===== src/rtl/uart_defs.sv =====
// uart_defs: shared UART arbiter encodings and defaults
package uart_defs;
    localparam int UART_BYTE_W = 8;
    localparam int DEFAULT_TIMEOUT_CYCLES = 200000;
    typedef enum logic [1:0] {ARB_IDLE, ARB_GRANT, ARB_RELEASE} arb_state_t;
endpackage


===== src/rtl/uart_tx_arbiter_if.sv =====
// uart_tx_arbiter_if: requester byte streams, grant and serializer handshake
interface uart_tx_arbiter_if import uart_defs::*; #(parameter int N_REQ = 4);
    logic [N_REQ-1:0]             req, req_valid, req_last, req_ready, grant;
    logic [UART_BYTE_W*N_REQ-1:0] req_byte;
    logic [UART_BYTE_W-1:0]       tx_byte;
    logic                         tx_start, tx_busy, timeout_err;
    modport master (output req, req_byte, req_valid, req_last, tx_busy,
                    input req_ready, grant, tx_byte, tx_start, timeout_err);
    modport slave (input req, req_byte, req_valid, req_last, tx_busy,
                   output req_ready, grant, tx_byte, tx_start, timeout_err);
endinterface


===== src/rtl/rr_priority_pick.sv =====
// rr_priority_pick: round-robin search of req starting after last, one-hot plus index
module rr_priority_pick #(
    parameter int N_REQ = 4,
    parameter int IW = $clog2(N_REQ)
) (
    input  logic [N_REQ-1:0] req,
    input  logic [IW-1:0]    last,
    output logic [N_REQ-1:0] one_hot,
    output logic [IW-1:0]    idx
);
    int j;
    // Walk offsets from farthest to nearest so the nearest hit is written last.
    always_comb begin
        idx = '0;
        j = 0;
        for (int k = N_REQ; k >= 1; k--) begin
            j = (int'(last) + k) % N_REQ;
            if (req[IW'(j)]) idx = IW'(j);
        end
        one_hot = (|req) ? N_REQ'(1) << idx : '0;
    end
endmodule


===== src/rtl/uart_tx_arbiter.sv =====
// uart_tx_arbiter: packet-granular round-robin sharing of one UART transmitter
// with a mid-packet stall watchdog.
module uart_tx_arbiter import uart_defs::*; #(
    parameter int N_REQ = 4,
    parameter int TIMEOUT_CYCLES = DEFAULT_TIMEOUT_CYCLES
) (
    input logic              clock,
    input logic              reset,
    uart_tx_arbiter_if.slave bus
);
    localparam int IW = $clog2(N_REQ);
    localparam int WW = $clog2(TIMEOUT_CYCLES + 1);
    arb_state_t       state;
    logic [IW-1:0]    g, last_grant, pick_idx;
    logic [N_REQ-1:0] pick_one_hot;
    logic [WW-1:0]    wdog;
    logic             idle, accept;
    assign idle = ~bus.tx_busy & ~bus.tx_start;
    assign bus.req_ready = bus.grant & {N_REQ{idle}};
    assign accept = (state == ARB_GRANT) && bus.req_valid[g] && bus.req_ready[g];
    rr_priority_pick #(.N_REQ(N_REQ)) u_pick (
        .req(bus.req), .last(last_grant), .one_hot(pick_one_hot), .idx(pick_idx)
    );
    always_ff @(posedge clock) begin
        if (reset) begin
            state           <= ARB_IDLE;
            bus.grant       <= '0;
            bus.tx_byte     <= '0;
            bus.tx_start    <= 1'b0;
            bus.timeout_err <= 1'b0;
            wdog            <= '0;
            g               <= '0;
            last_grant      <= IW'(N_REQ - 1);
        end else begin
            bus.tx_start    <= 1'b0;
            bus.timeout_err <= 1'b0;
            case (state)
                ARB_IDLE:
                    if (|bus.req) begin
                        bus.grant <= pick_one_hot;
                        g         <= pick_idx;
                        wdog      <= '0;
                        state     <= ARB_GRANT;
                    end
                ARB_GRANT:
                    // An accept always beats the watchdog expiring in the same cycle.
                    if (accept) begin
                        bus.tx_byte  <= bus.req_byte[g*UART_BYTE_W +: UART_BYTE_W];
                        bus.tx_start <= 1'b1;
                        wdog         <= '0;
                        if (bus.req_last[g]) state <= ARB_RELEASE;
                    end else if (wdog == WW'(TIMEOUT_CYCLES - 1)) begin
                        bus.timeout_err <= 1'b1;
                        bus.grant       <= '0;
                        last_grant      <= g;
                        state           <= ARB_IDLE;
                    end else if (idle) begin
                        wdog <= wdog + 1'b1;
                    end
                ARB_RELEASE:
                    if (idle) begin
                        bus.grant  <= '0;
                        last_grant <= g;
                        state      <= ARB_IDLE;
                    end
                default: state <= ARB_IDLE;
            endcase
        end
    end
endmodule

===== src/flat_wrapper.sv =====
// flat-port wrapper written by rule: the top's interface ports become plain ports
module uart_tx_arbiter_flat import uart_defs::*;
#(
    parameter int N_REQ = 4,
    parameter int TIMEOUT_CYCLES = DEFAULT_TIMEOUT_CYCLES
)
  (clock, reset, bus_req, bus_req_byte, bus_req_valid, bus_req_last, bus_tx_busy, bus_req_ready, bus_grant, bus_tx_byte, bus_tx_start, bus_timeout_err);
  uart_tx_arbiter_if #(.N_REQ(N_REQ)) bus_i ();
  input logic clock;
  input logic reset;
  input wire logic [$bits(bus_i.req)-1:0] bus_req;
  input wire logic [$bits(bus_i.req_byte)-1:0] bus_req_byte;
  input wire logic [$bits(bus_i.req_valid)-1:0] bus_req_valid;
  input wire logic [$bits(bus_i.req_last)-1:0] bus_req_last;
  input wire logic [$bits(bus_i.tx_busy)-1:0] bus_tx_busy;
  output wire logic [$bits(bus_i.req_ready)-1:0] bus_req_ready;
  output wire logic [$bits(bus_i.grant)-1:0] bus_grant;
  output wire logic [$bits(bus_i.tx_byte)-1:0] bus_tx_byte;
  output wire logic [$bits(bus_i.tx_start)-1:0] bus_tx_start;
  output wire logic [$bits(bus_i.timeout_err)-1:0] bus_timeout_err;
  assign bus_i.req = bus_req;
  assign bus_i.req_byte = bus_req_byte;
  assign bus_i.req_valid = bus_req_valid;
  assign bus_i.req_last = bus_req_last;
  assign bus_i.tx_busy = bus_tx_busy;
  assign bus_req_ready = bus_i.req_ready;
  assign bus_grant = bus_i.grant;
  assign bus_tx_byte = bus_i.tx_byte;
  assign bus_tx_start = bus_i.tx_start;
  assign bus_timeout_err = bus_i.timeout_err;
  uart_tx_arbiter #(.N_REQ(N_REQ), .TIMEOUT_CYCLES(TIMEOUT_CYCLES)) u_core (.clock(clock), .reset(reset), .bus(bus_i));
endmodule

===== config.mk =====
export PLATFORM = ihp-sg13g2
export DESIGN_NAME = uart_tx_arbiter_flat
export DESIGN_NICKNAME = d
export VERILOG_FILES = /design/src/rtl/uart_defs.sv /design/src/rtl/uart_tx_arbiter_if.sv /design/src/rtl/rr_priority_pick.sv /design/src/rtl/uart_tx_arbiter.sv /design/src/flat_wrapper.sv
export SDC_FILE = /design/constraint.sdc
export NUM_CORES = 1
export LEC_CHECK = 0
export BUFFER_PORTS_ARGS = -buffer_cell sg13g2_buf_2
export CAP_MARGIN = 20
export CELL_PAD_IN_SITES_DETAIL_PLACEMENT = 1
export CELL_PAD_IN_SITES_GLOBAL_PLACEMENT = 2
export CORE_UTILIZATION = 30
export DETAILED_ROUTE_END_ITERATION = 8
export PLACE_DENSITY_LB_ADDON = 0.2
export SLEW_MARGIN = 0
export SYNTH_ARGS = -nofsm -noshare
export SYNTH_HDL_FRONTEND = slang
export SYNTH_HIERARCHICAL = 1
export SYNTH_SLANG_ARGS = --single-unit

===== constraint.sdc =====
create_clock -name clock -period 2 [get_ports clock]
set_input_delay 0.3 -clock clock [delete_from_list [all_inputs] [get_ports clock]]
set_output_delay 0.3 -clock clock [all_outputs]
set_load 0.03 [all_outputs]

==> impl_metrics.json, run 1 <==
{
  "htree_levels": 3,
  "cts_root_buffer": "buf_4",
  "finalClockSkew_ps": 6.89,
  "path_cells": "nand4_1, nor4_2, nand3_1, o21ai_1, buf_1, or3_2, a21oi_2",
  "synth_area_leader_cell": "dfrbpq_1",
  "via_count": 2007,
  "hold_ws_ps": 251,
  "nWellTaps": 0,
  "place_ws_ps": 271,
  "hold_viol_final": 0,
  "hp-class": "input port to flop",
  "critPathTopFamily": "simple AND/OR/NAND/NOR gates",
  "crit_fanout": 7,
  "drive_gt1_share_pct": 22.6,
  "initial_core_util_pct": 31.5,
  "place_area_sq_mm": 0.00503,
  "ys_seq_elements": 38,
  "fp.coreArea_sq_mm": 0.0133,
  "clock_latency_ps": 230,
  "dieArea_sq_mm": 0.0235,
  "final_nets": 418,
  "cts_tree": "built",
  "max_slew_margin_pct": 84.6,
  "min_delay_worst_endpoint": "u_core/bus.timeout_err",
  "ant_nets": 0,
  "required_ps": 2110,
  "ys_seq_area_share_pct": 44.3,
  "setup_ws_ps": 292,
  "synth_top_flop_cell": "dfrbpq_1",
  "leakagePower_nw": 493,
  "p_sw_share_pct": 17.6,
  "track_usage_pct": 5.52,
  "numCtsBuffers": 9,
  "io_pins": 65,
  "r2r_start": "u_core/wdog[1]",
  "die_w_um": 153,
  "synthToLayoutAreaGrowth_pct": 23.1,
  "status": "complete, no violations",
  "period_share_pct": 85.4,
  "fmax_ghz": 0.586,
  "hold-path-cell-count": 2,
  "clkPwrFrac_pct": 22.7,
  "grt_overflow_total": 0,
  "r2r_slack_ps": 290,
  "startpoint_type": "flop",
  "grt_start_max_net_pins": 9,
  "netlist_instances": 259,
  "clk_pin_slew_ps": 40,
  "fillers": 976,
  "avgSynthCellArea_sq_um": 16.2,
  "cts_setup_buffers": 0,
  "clk_path_buf_depth": 2,
  "holdBufCountCts": 0,
  "multi_input_area_sq_mm": 0.00216,
  "dp.final_hpwl_mm": 7.24,
  "ff_latch_area_sq_mm": 0.00186,
  "setup_tns_ps": 0,
  "cp_slowest_stage_delay_ps": 310,
  "p_comb_share_pct": 10.1,
  "ys.warnings.count": 5,
  "cap_violations": 0,
  "drt-total-wl_mm": 9.01,
  "drv_fanout": 0,
  "grt_pass1_vias": 2225,
  "grt_first_pass_wirelength_mm": 14.5,
  "syn-cell-area_sq_mm": 0.00420,
  "intPower_mw": 1.28,
  "rsz0062_at_grt": "false",
  "synth_top_cell_area_share_pct": 44.3,
  "vdd_drop_max_mv": 2.42,
  "die_h_um": 153,
  "critPathSlowestCell": "o21ai_1",
  "synthTopCellsByArea": "dfrbpq_1, mux4_1, nand2_1",
  "ctsResizeCount": 0,
  "post-route-util_pct": 38.7,
  "drv_slew": 0,
  "final_common_cell": "buf_2",
  "worst_pin_slew_ps": 387,
  "reg2reg_depth": 7,
  "p_seq_share_pct": 67.2,
  "placementRows": 30,
  "crit_start": "u_core/wdog[1]",
  "min_from": "reset",
  "worstSetupPathType": "flop to flop",
  "wire_per_inst_um": 24.3,
  "fin_area_sq_mm": 0.00517,
  "vias_per_cell": 5.41,
  "crit_buf_inv": 1,
  "gp_routability_congestion": 0.534,
  "switching_power_uw": 273,
  "initialDrtViolationCount": 86,
  "antenna_found_initial": 0,
  "r2r-end": "u_core/wdog[3]",
  "synth_cell_type_count": 35,
  "setup_viol": 0,
  "clock-sinks": 38,
  "diodes": 0,
  "first_pass_iters": 4,
  "mostFrequentLayoutCells": "buf_2, dfrbpq_1, tiehi, nand2_1, nor2_1",
  "drc": 0,
  "cp.arrival_ps": 1820,
  "end_kind": "flop",
  "power.density_mw_per_mm2": 300,
  "io_buffers": 64,
  "period_needed_ps": 1710
}
## cells in the mapped netlist (5+ instances only)
master	n
dfrbpq_1	38
mux4_1	10
nand2_1	36
inv_1	10
a22oi_1	8
and2_1	14
nand2b_1	5
xor2_1	8
nand3_1	5
buf_1	11
nor2_1	30
nor2b_1	5
nor3_1	7
nand4_1	5
o21ai_1	18
a21oi_1	20
## flip-flops by register name, indices dropped and copies added, names as in the netlist
register                flops
u_core/bus.tx_start         1
u_core/last_grant           2
u_core/bus.timeout_err      1
u_core/g                    2
u_core/bus.tx_byte          8
u_core/bus.grant            4
u_core/wdog                18
u_core/state                2
## kinds of logic (layout without fill, tap and decap cells)
family | after synthesis | after routing | synth area share [%]
buffers and inverters | 23 | 98 | 4.11
AOI/OAI and AO/OA | 50 | 50 | 11.6
other | 1 | 38 | 0.173
muxes | 11 | 11 | 9.55
xor gates and xnor gates | 11 | 11 | 3.80
DFF | 38 | 38 | 44.3
and+or+nand+nor | 125 | 125 | 26.4
## how the worst max path moves through the flow
stage / endpoint / slack [ps] / cells past startpoint
2_1_floorplan: u_core/wdog[4] / 690 / 7
3_3_place_gp: u_core/wdog[3] / 370 / 7
3_5_place_dp: u_core/wdog[3] / 270 / 7
4_1_cts: u_core/wdog[3] / 250 / 7
5_1_grt: u_core/wdog[3] / 50 / 7
6_report: u_core/wdog[3] / 290 / 7
## through the flow
stage | power [mW] | cells
2_1_floorplan | 1.15 | 296
3_3_place_gp | 1.21 | 360
4_1_cts | 1.57 | 371
5_1_grt | 1.62 | 371
3_5_place_dp | 1.21 | 360
6_report | 1.55 | 371
## layer usage
layer,track usage (%),vias to the layer above,routed length [um]
Metal1,-,1124,-
Metal2,14.7,871,5230
Metal3,8.18,12,3690
Metal4,0,0,92
Metal5,0,-,0
## power by group through the flow
stage / Sequential, mW / Combinational, mW / Clock (mW)
after floorplan: 1.06 / 0.0959 / 0
after global placement: 1.05 / 0.156 / 0
after detailed placement: 1.05 / 0.157 / 0
after CTS: 1.04 / 0.158 / 0.372
after global routing: 1.04 / 0.175 / 0.408
final: 1.04 / 0.156 / 0.352
## worst register-to-register path, stage by stage, from the launching register on
cell      delay, ps
dfrbpq_1        230
nand4_1         240
nor4_2          240
nand3_1         190
o21ai_1         310
buf_1           200
or3_2           130
a21oi_2          50
## layout make-up
type,count,share of cell area (%)
multi-input cells,197,41.7
flip-flops and latches,38,36.0
tie cells,38,5.34
clock inverters,2,0.211
repair buffers,77,13.1
inverters,10,1.05
clock buffers,9,2.53
(Power assumes the default switching activity.)
==> run 2: changes to the inputs <==
--- a/config.mk
+++ b/config.mk
@@ -6,9 +6,9 @@
 export NUM_CORES = 1
 export LEC_CHECK = 0
 export BUFFER_PORTS_ARGS = -buffer_cell sg13g2_buf_2
-export CAP_MARGIN = 20
+export CAP_MARGIN = 10
 export CELL_PAD_IN_SITES_DETAIL_PLACEMENT = 1
-export CELL_PAD_IN_SITES_GLOBAL_PLACEMENT = 2
+export CELL_PAD_IN_SITES_GLOBAL_PLACEMENT = 1
 export CORE_UTILIZATION = 30
 export DETAILED_ROUTE_END_ITERATION = 8
 export PLACE_DENSITY_LB_ADDON = 0.2
==> impl_metrics.json, run 2 (synthesized netlist as in run 1, its figures left out) <==
{
  "grt_first_pass_wirelength_mm": 14.5,
  "initial_core_util_pct": 31.5,
  "finalClockSkew_ps": 5.99,
  "die_w_um": 153,
  "period_share_pct": 85.8,
  "nWellTaps": 0,
  "p_seq_share_pct": 67.4,
  "drv_fanout": 0,
  "drc": 0,
  "hold-path-cell-count": 2,
  "p_sw_share_pct": 17.4,
  "clk_pin_slew_ps": 50,
  "r2r-end": "u_core/wdog[4]",
  "cp.arrival_ps": 1820,
  "top_regs": "u_core/wdog: 18 flops, u_core/bus.tx_byte: 8 flops, u_core/bus.grant: 4 flops",
  "largest_register_ffs": 18,
  "min_from": "reset",
  "io_pins": 65,
  "cts_root_buffer": "buf_4",
  "status": "complete, no violations",
  "drv_slew": 0,
  "fp.coreArea_sq_mm": 0.0133,
  "ctsResizeCount": 0,
  "io_buffers": 64,
  "leakagePower_nw": 497,
  "holdBufCountCts": 0,
  "grt_pass1_vias": 2210,
  "antenna_found_initial": 0,
  "clock-sinks": 38,
  "intPower_mw": 1.28,
  "end_kind": "flop",
  "clkPwrFrac_pct": 22.4,
  "cts_tree": "built",
  "fin_cells": 370,
  "setup_tns_ps": 0,
  "period_needed_ps": 1720,
  "min_delay_worst_endpoint": "u_core/bus.tx_byte[0]",
  "via_count": 1983,
  "dp_cells": 359,
  "setup_viol": 0,
  "numCtsBuffers": 9,
  "final_common_cell": "buf_2",
  "reg2reg_depth": 7,
  "die_h_um": 153,
  "max_slew_margin_pct": 85.0,
  "grt_start_max_net_pins": 9,
  "startpoint_type": "flop",
  "htree_levels": 3,
  "dieArea_sq_mm": 0.0235,
  "placementRows": 30,
  "hold_viol_final": 0,
  "cap_violations": 0,
  "p_comb_share_pct": 10.1,
  "wire_per_inst_um": 24.3,
  "initialDrtViolationCount": 62,
  "hp-class": "input port to flop",
  "max_flop_register": "u_core/wdog",
  "worst_pin_slew_ps": 376,
  "required_ps": 2110,
  "vias_per_cell": 5.36,
  "mostFrequentLayoutCells": "buf_2, dfrbpq_1, tiehi, nand2_1, nor2_1",
  "clock_latency_ps": 230,
  "r2r_start": "u_core/wdog[2]",
  "drt-total-wl_mm": 8.99,
  "vdd_drop_max_mv": 2.98,
  "switching_power_uw": 270,
  "power.density_mw_per_mm2": 300,
  "cts_setup_buffers": 0,
  "track_usage_pct": 5.54,
  "first_pass_iters": 4,
  "grt_overflow_total": 0,
  "diodes": 0,
  "dp.final_hpwl_mm": 7.31,
  "drive_gt1_share_pct": 22.4,
  "crit_fanout": 8,
  "ant_nets": 0,
  "clk_path_buf_depth": 2,
  "synthToLayoutAreaGrowth_pct": 22.9,
  "fmax_ghz": 0.583,
  "worstSetupPathType": "flop to flop",
  "crit_start": "u_core/wdog[2]",
  "r2r_slack_ps": 280,
  "final_nets": 417,
  "rsz0062_at_grt": "false",
  "gp_routability_congestion": 0.592
}
run 2: cell types whose count changed in the layout (fill, tap and decap cells not counted), sizes merged:
cell / delta
buf: -1
run 2: layout make-up:
| type | count | area (sq um) |
|---|---|---|
| tie cells | 38 | 276 |
| inverters | 10 | 54.4 |
| flip-flops and latches | 38 | 1860 |
| multi-input cells | 197 | 2160 |
| clock inverters | 2 | 10.9 |
| fillers | 972 | 8180 |
| clock buffers | 9 | 131 |
| repair buffers | 76 | 668 |
run 2: power by group through the flow:
stage               sequential [mW]  clock (mW)  combinational [mW]
CTS                            1.04       0.366               0.157
global placement               1.06           0               0.155
detailed placement             1.06           0               0.157
global route                   1.04       0.401               0.174
floorplan                      1.06           0              0.0959
finish                         1.04       0.347               0.157
run 2: critical path: stages (launching register included):
cell	delay (ps)
dfrbpq_1	230
nand4_1	260
nor4_2	230
nand3_1	180
o21ai_1	340
buf_1	190
o21ai_1	100
a21oi_2	70
run 2: through the flow:
| step | setup slack [ps] | power, mW | hold slack [ps] | instance area, sq um | utilization (%) |
|---|---|---|---|---|---|
| 2_1_floorplan | 693 | 1.15 | 308 | 4470 | - |
| 3_3_place_gp | 350 | 1.21 | 283 | 5020 | 37.6 |
| 3_5_place_dp | 305 | 1.21 | 294 | 5020 | 37.6 |
| 4_1_cts | 274 | 1.57 | 214 | 5160 | 38.7 |
| 5_1_grt | 57.9 | 1.62 | 216 | 5160 | 38.7 |
| 6_report | 284 | 1.55 | 226 | 5160 | 38.7 |
run 2: worst max-delay path by stage:
stage,to,slack (ps),depth (start not counted)
after floorplan,u_core/wdog[4],690,7
after global placement,u_core/wdog[4],350,7
after detailed placement,u_core/wdog[4],310,7
after CTS,u_core/wdog[4],270,7
after global routing,u_core/wdog[4],60,7
final,u_core/wdog[4],280,7
run 2: metal layers:
layer	vias to the layer above	wire length, um	track usage (%)
Metal1	1125	-	-
Metal2	858	5110	14.0
Metal3	0	3880	8.76
Metal4	0	0	0
Metal5	-	0	0
==> run 3: changes to the inputs <==
==> constraint.sdc (replaced) <==
create_clock -name clock -period 1.8 [get_ports clock]
set_input_delay 0.27 -clock clock [delete_from_list [all_inputs] [get_ports clock]]
set_output_delay 0.27 -clock clock [all_outputs]
set_load 0.03 [all_outputs]
==> impl_metrics.json, run 3 (synthesized netlist as in run 1, its figures left out) <==
{
  "status": "complete, no violations",
  "io_buffers": 64,
  "wire_per_inst_um": 24.6,
  "drv_slew": 0,
  "drv_fanout": 0,
  "r2r_start": "u_core/wdog[0]",
  "hold-path-cell-count": 2,
  "place_ws_ps": 147,
  "drt-total-wl_mm": 9.22,
  "p_seq_share_pct": 66.9,
  "clk_path_buf_depth": 2,
  "cp_slowest_stage_delay_ps": 250,
  "clk_pin_slew_ps": 50,
  "fmax_ghz": 0.617,
  "drive_gt1_share_pct": 22.7,
  "intPower_mw": 1.42,
  "crit_buf_inv": 1,
  "period_needed_ps": 1620,
  "holdBufCountCts": 0,
  "startpoint_type": "flop",
  "track_usage_pct": 5.44,
  "gp_routability_congestion": 0.591,
  "numCtsBuffers": 9,
  "fillers": 985,
  "crit_fanout": 7,
  "initial_core_util_pct": 31.5,
  "switching_power_uw": 310,
  "ctsResizeCount": 0,
  "first_pass_iters": 4,
  "critPathTopFamily": "simple AND/OR/NAND/NOR gates",
  "antenna_found_initial": 0,
  "fp.coreArea_sq_mm": 0.0133,
  "final_common_cell": "buf_2",
  "max_slew_margin_pct": 84.7,
  "cp.arrival_ps": 1720,
  "setup_tns_ps": 0,
  "hold_viol_final": 0,
  "clkPwrFrac_pct": 22.8,
  "setup_viol": 0,
  "grt_start_max_net_pins": 9,
  "min_delay_worst_endpoint": "u_core/g[1]",
  "leakagePower_nw": 492,
  "nWellTaps": 0,
  "required_ps": 1900,
  "multi_input_area_sq_mm": 0.00216,
  "period_share_pct": 90.0,
  "initialDrtViolationCount": 79,
  "finalClockSkew_ps": 7.46,
  "hp-class": "input port to flop",
  "grt_first_pass_wirelength_mm": 14.2,
  "diodes": 0,
  "post-route-util_pct": 39.0,
  "dp.final_hpwl_mm": 7.46,
  "largest_register_ffs": 18,
  "dieArea_sq_mm": 0.0235,
  "drc": 0,
  "place_area_sq_mm": 0.00504,
  "clock-sinks": 38,
  "worst_pin_slew_ps": 383,
  "grt_overflow_total": 0,
  "final_nets": 422,
  "vdd_drop_max_mv": 2.14,
  "fin_area_sq_mm": 0.00520,
  "min_from": "reset",
  "via_count": 2049,
  "cts_tree": "built",
  "power.density_mw_per_mm2": 333,
  "p_sw_share_pct": 17.9,
  "r2r_slack_ps": 180,
  "p_total_mw": 1.73,
  "mostFrequentLayoutCells": "buf_2, dfrbpq_1, tiehi, nand2_1, nor2_1",
  "htree_levels": 3,
  "synthToLayoutAreaGrowth_pct": 23.9,
  "end_kind": "flop",
  "setup_ws_ps": 180,
  "ant_nets": 0,
  "vias_per_cell": 5.46,
  "ff_latch_area_sq_mm": 0.00186,
  "path_cells": "nand4_1, nor4_2, nand3_1, o21ai_1, buf_1, or3_1, a21oi_2",
  "cts_root_buffer": "buf_4",
  "placementRows": 30,
  "rsz0062_at_grt": "false",
  "clock_latency_ps": 230,
  "reg2reg_depth": 7,
  "cap_violations": 0,
  "io_pins": 65,
  "die_w_um": 153,
  "worstSetupPathType": "flop to flop",
  "max_flop_register": "u_core/wdog",
  "top_regs": "u_core/wdog: 18 flops, u_core/bus.tx_byte: 8 flops, u_core/bus.grant: 4 flops",
  "r2r-end": "u_core/wdog[4]",
  "p_comb_share_pct": 10.4,
  "grt_pass1_vias": 2262,
  "die_h_um": 153,
  "critPathSlowestCell": "dfrbpq_1"
}
-- run 3: repair_timing --
item,CTS,global route
hold endpoints to repair,0,0
setup endpoints to repair,0,4
setup buffers,0,3
-- run 3: power by group through the flow --
stage / Sequential [mW] / Clock [mW] / Combinational, mW
after detailed placement: 1.17 / 0 / 0.177
after CTS: 1.16 / 0.411 / 0.177
final: 1.16 / 0.394 / 0.180
after global placement: 1.17 / 0 / 0.173
after global routing: 1.16 / 0.447 / 0.198
after floorplan: 1.17 / 0 / 0.107
-- run 3: per-layer routing --
metal / wire, um / up-vias / global-route usage (%) / part of all wire [%]
Metal1: - / 1134 / - / -
Metal2: 4990 / 895 / 13.4 / 54
Metal3: 4140 / 20 / 8.88 / 45
Metal4: 89 / 0 / 0 / 0.97
Metal5: 0 / - / 0 / 0
-- run 3: per-stage QoR --
stage / instances / hold slack [ps]
4_1_cts: 372 / 191
3_3_place_gp: 361 / 285
2_1_floorplan: 296 / 308
5_1_grt: 375 / 183
6_report: 375 / 193
3_5_place_dp: 361 / 293
-- run 3: worst max-delay path by stage --
stage                   startpoint        endpoint  slack (ps)  depth (start not counted)
finish              u_core/wdog[0]  u_core/wdog[4]         180                          7
global route        u_core/wdog[0]  u_core/wdog[4]          40                          7
CTS                 u_core/wdog[0]  u_core/wdog[3]         120                          7
detailed placement  u_core/wdog[1]  u_core/wdog[3]         150                          7
global placement    u_core/wdog[0]  u_core/wdog[3]         210                          7
floorplan           u_core/wdog[1]  u_core/wdog[4]         490                          7
-- run 3: final cells by class --
class | count | area share, %
clock buffer | 9 | 2.51
clock inverter | 2 | 0.209
inverter | 10 | 1.05
multi-input combinational | 197 | 41.5
sequential | 38 | 35.8
tie | 38 | 5.30
timing repair buffer | 81 | 13.7
-- run 3: worst register-to-register path: cells and delay by family (launching register included) --
| kind | cells | stage delay (ps) |
|---|---|---|
| and+or+nand+nor | 4 | 780 |
| AOI/OAI and AO/OA | 2 | 280 |
| DFF | 1 | 250 |
| buffers and inverters | 1 | 190 |
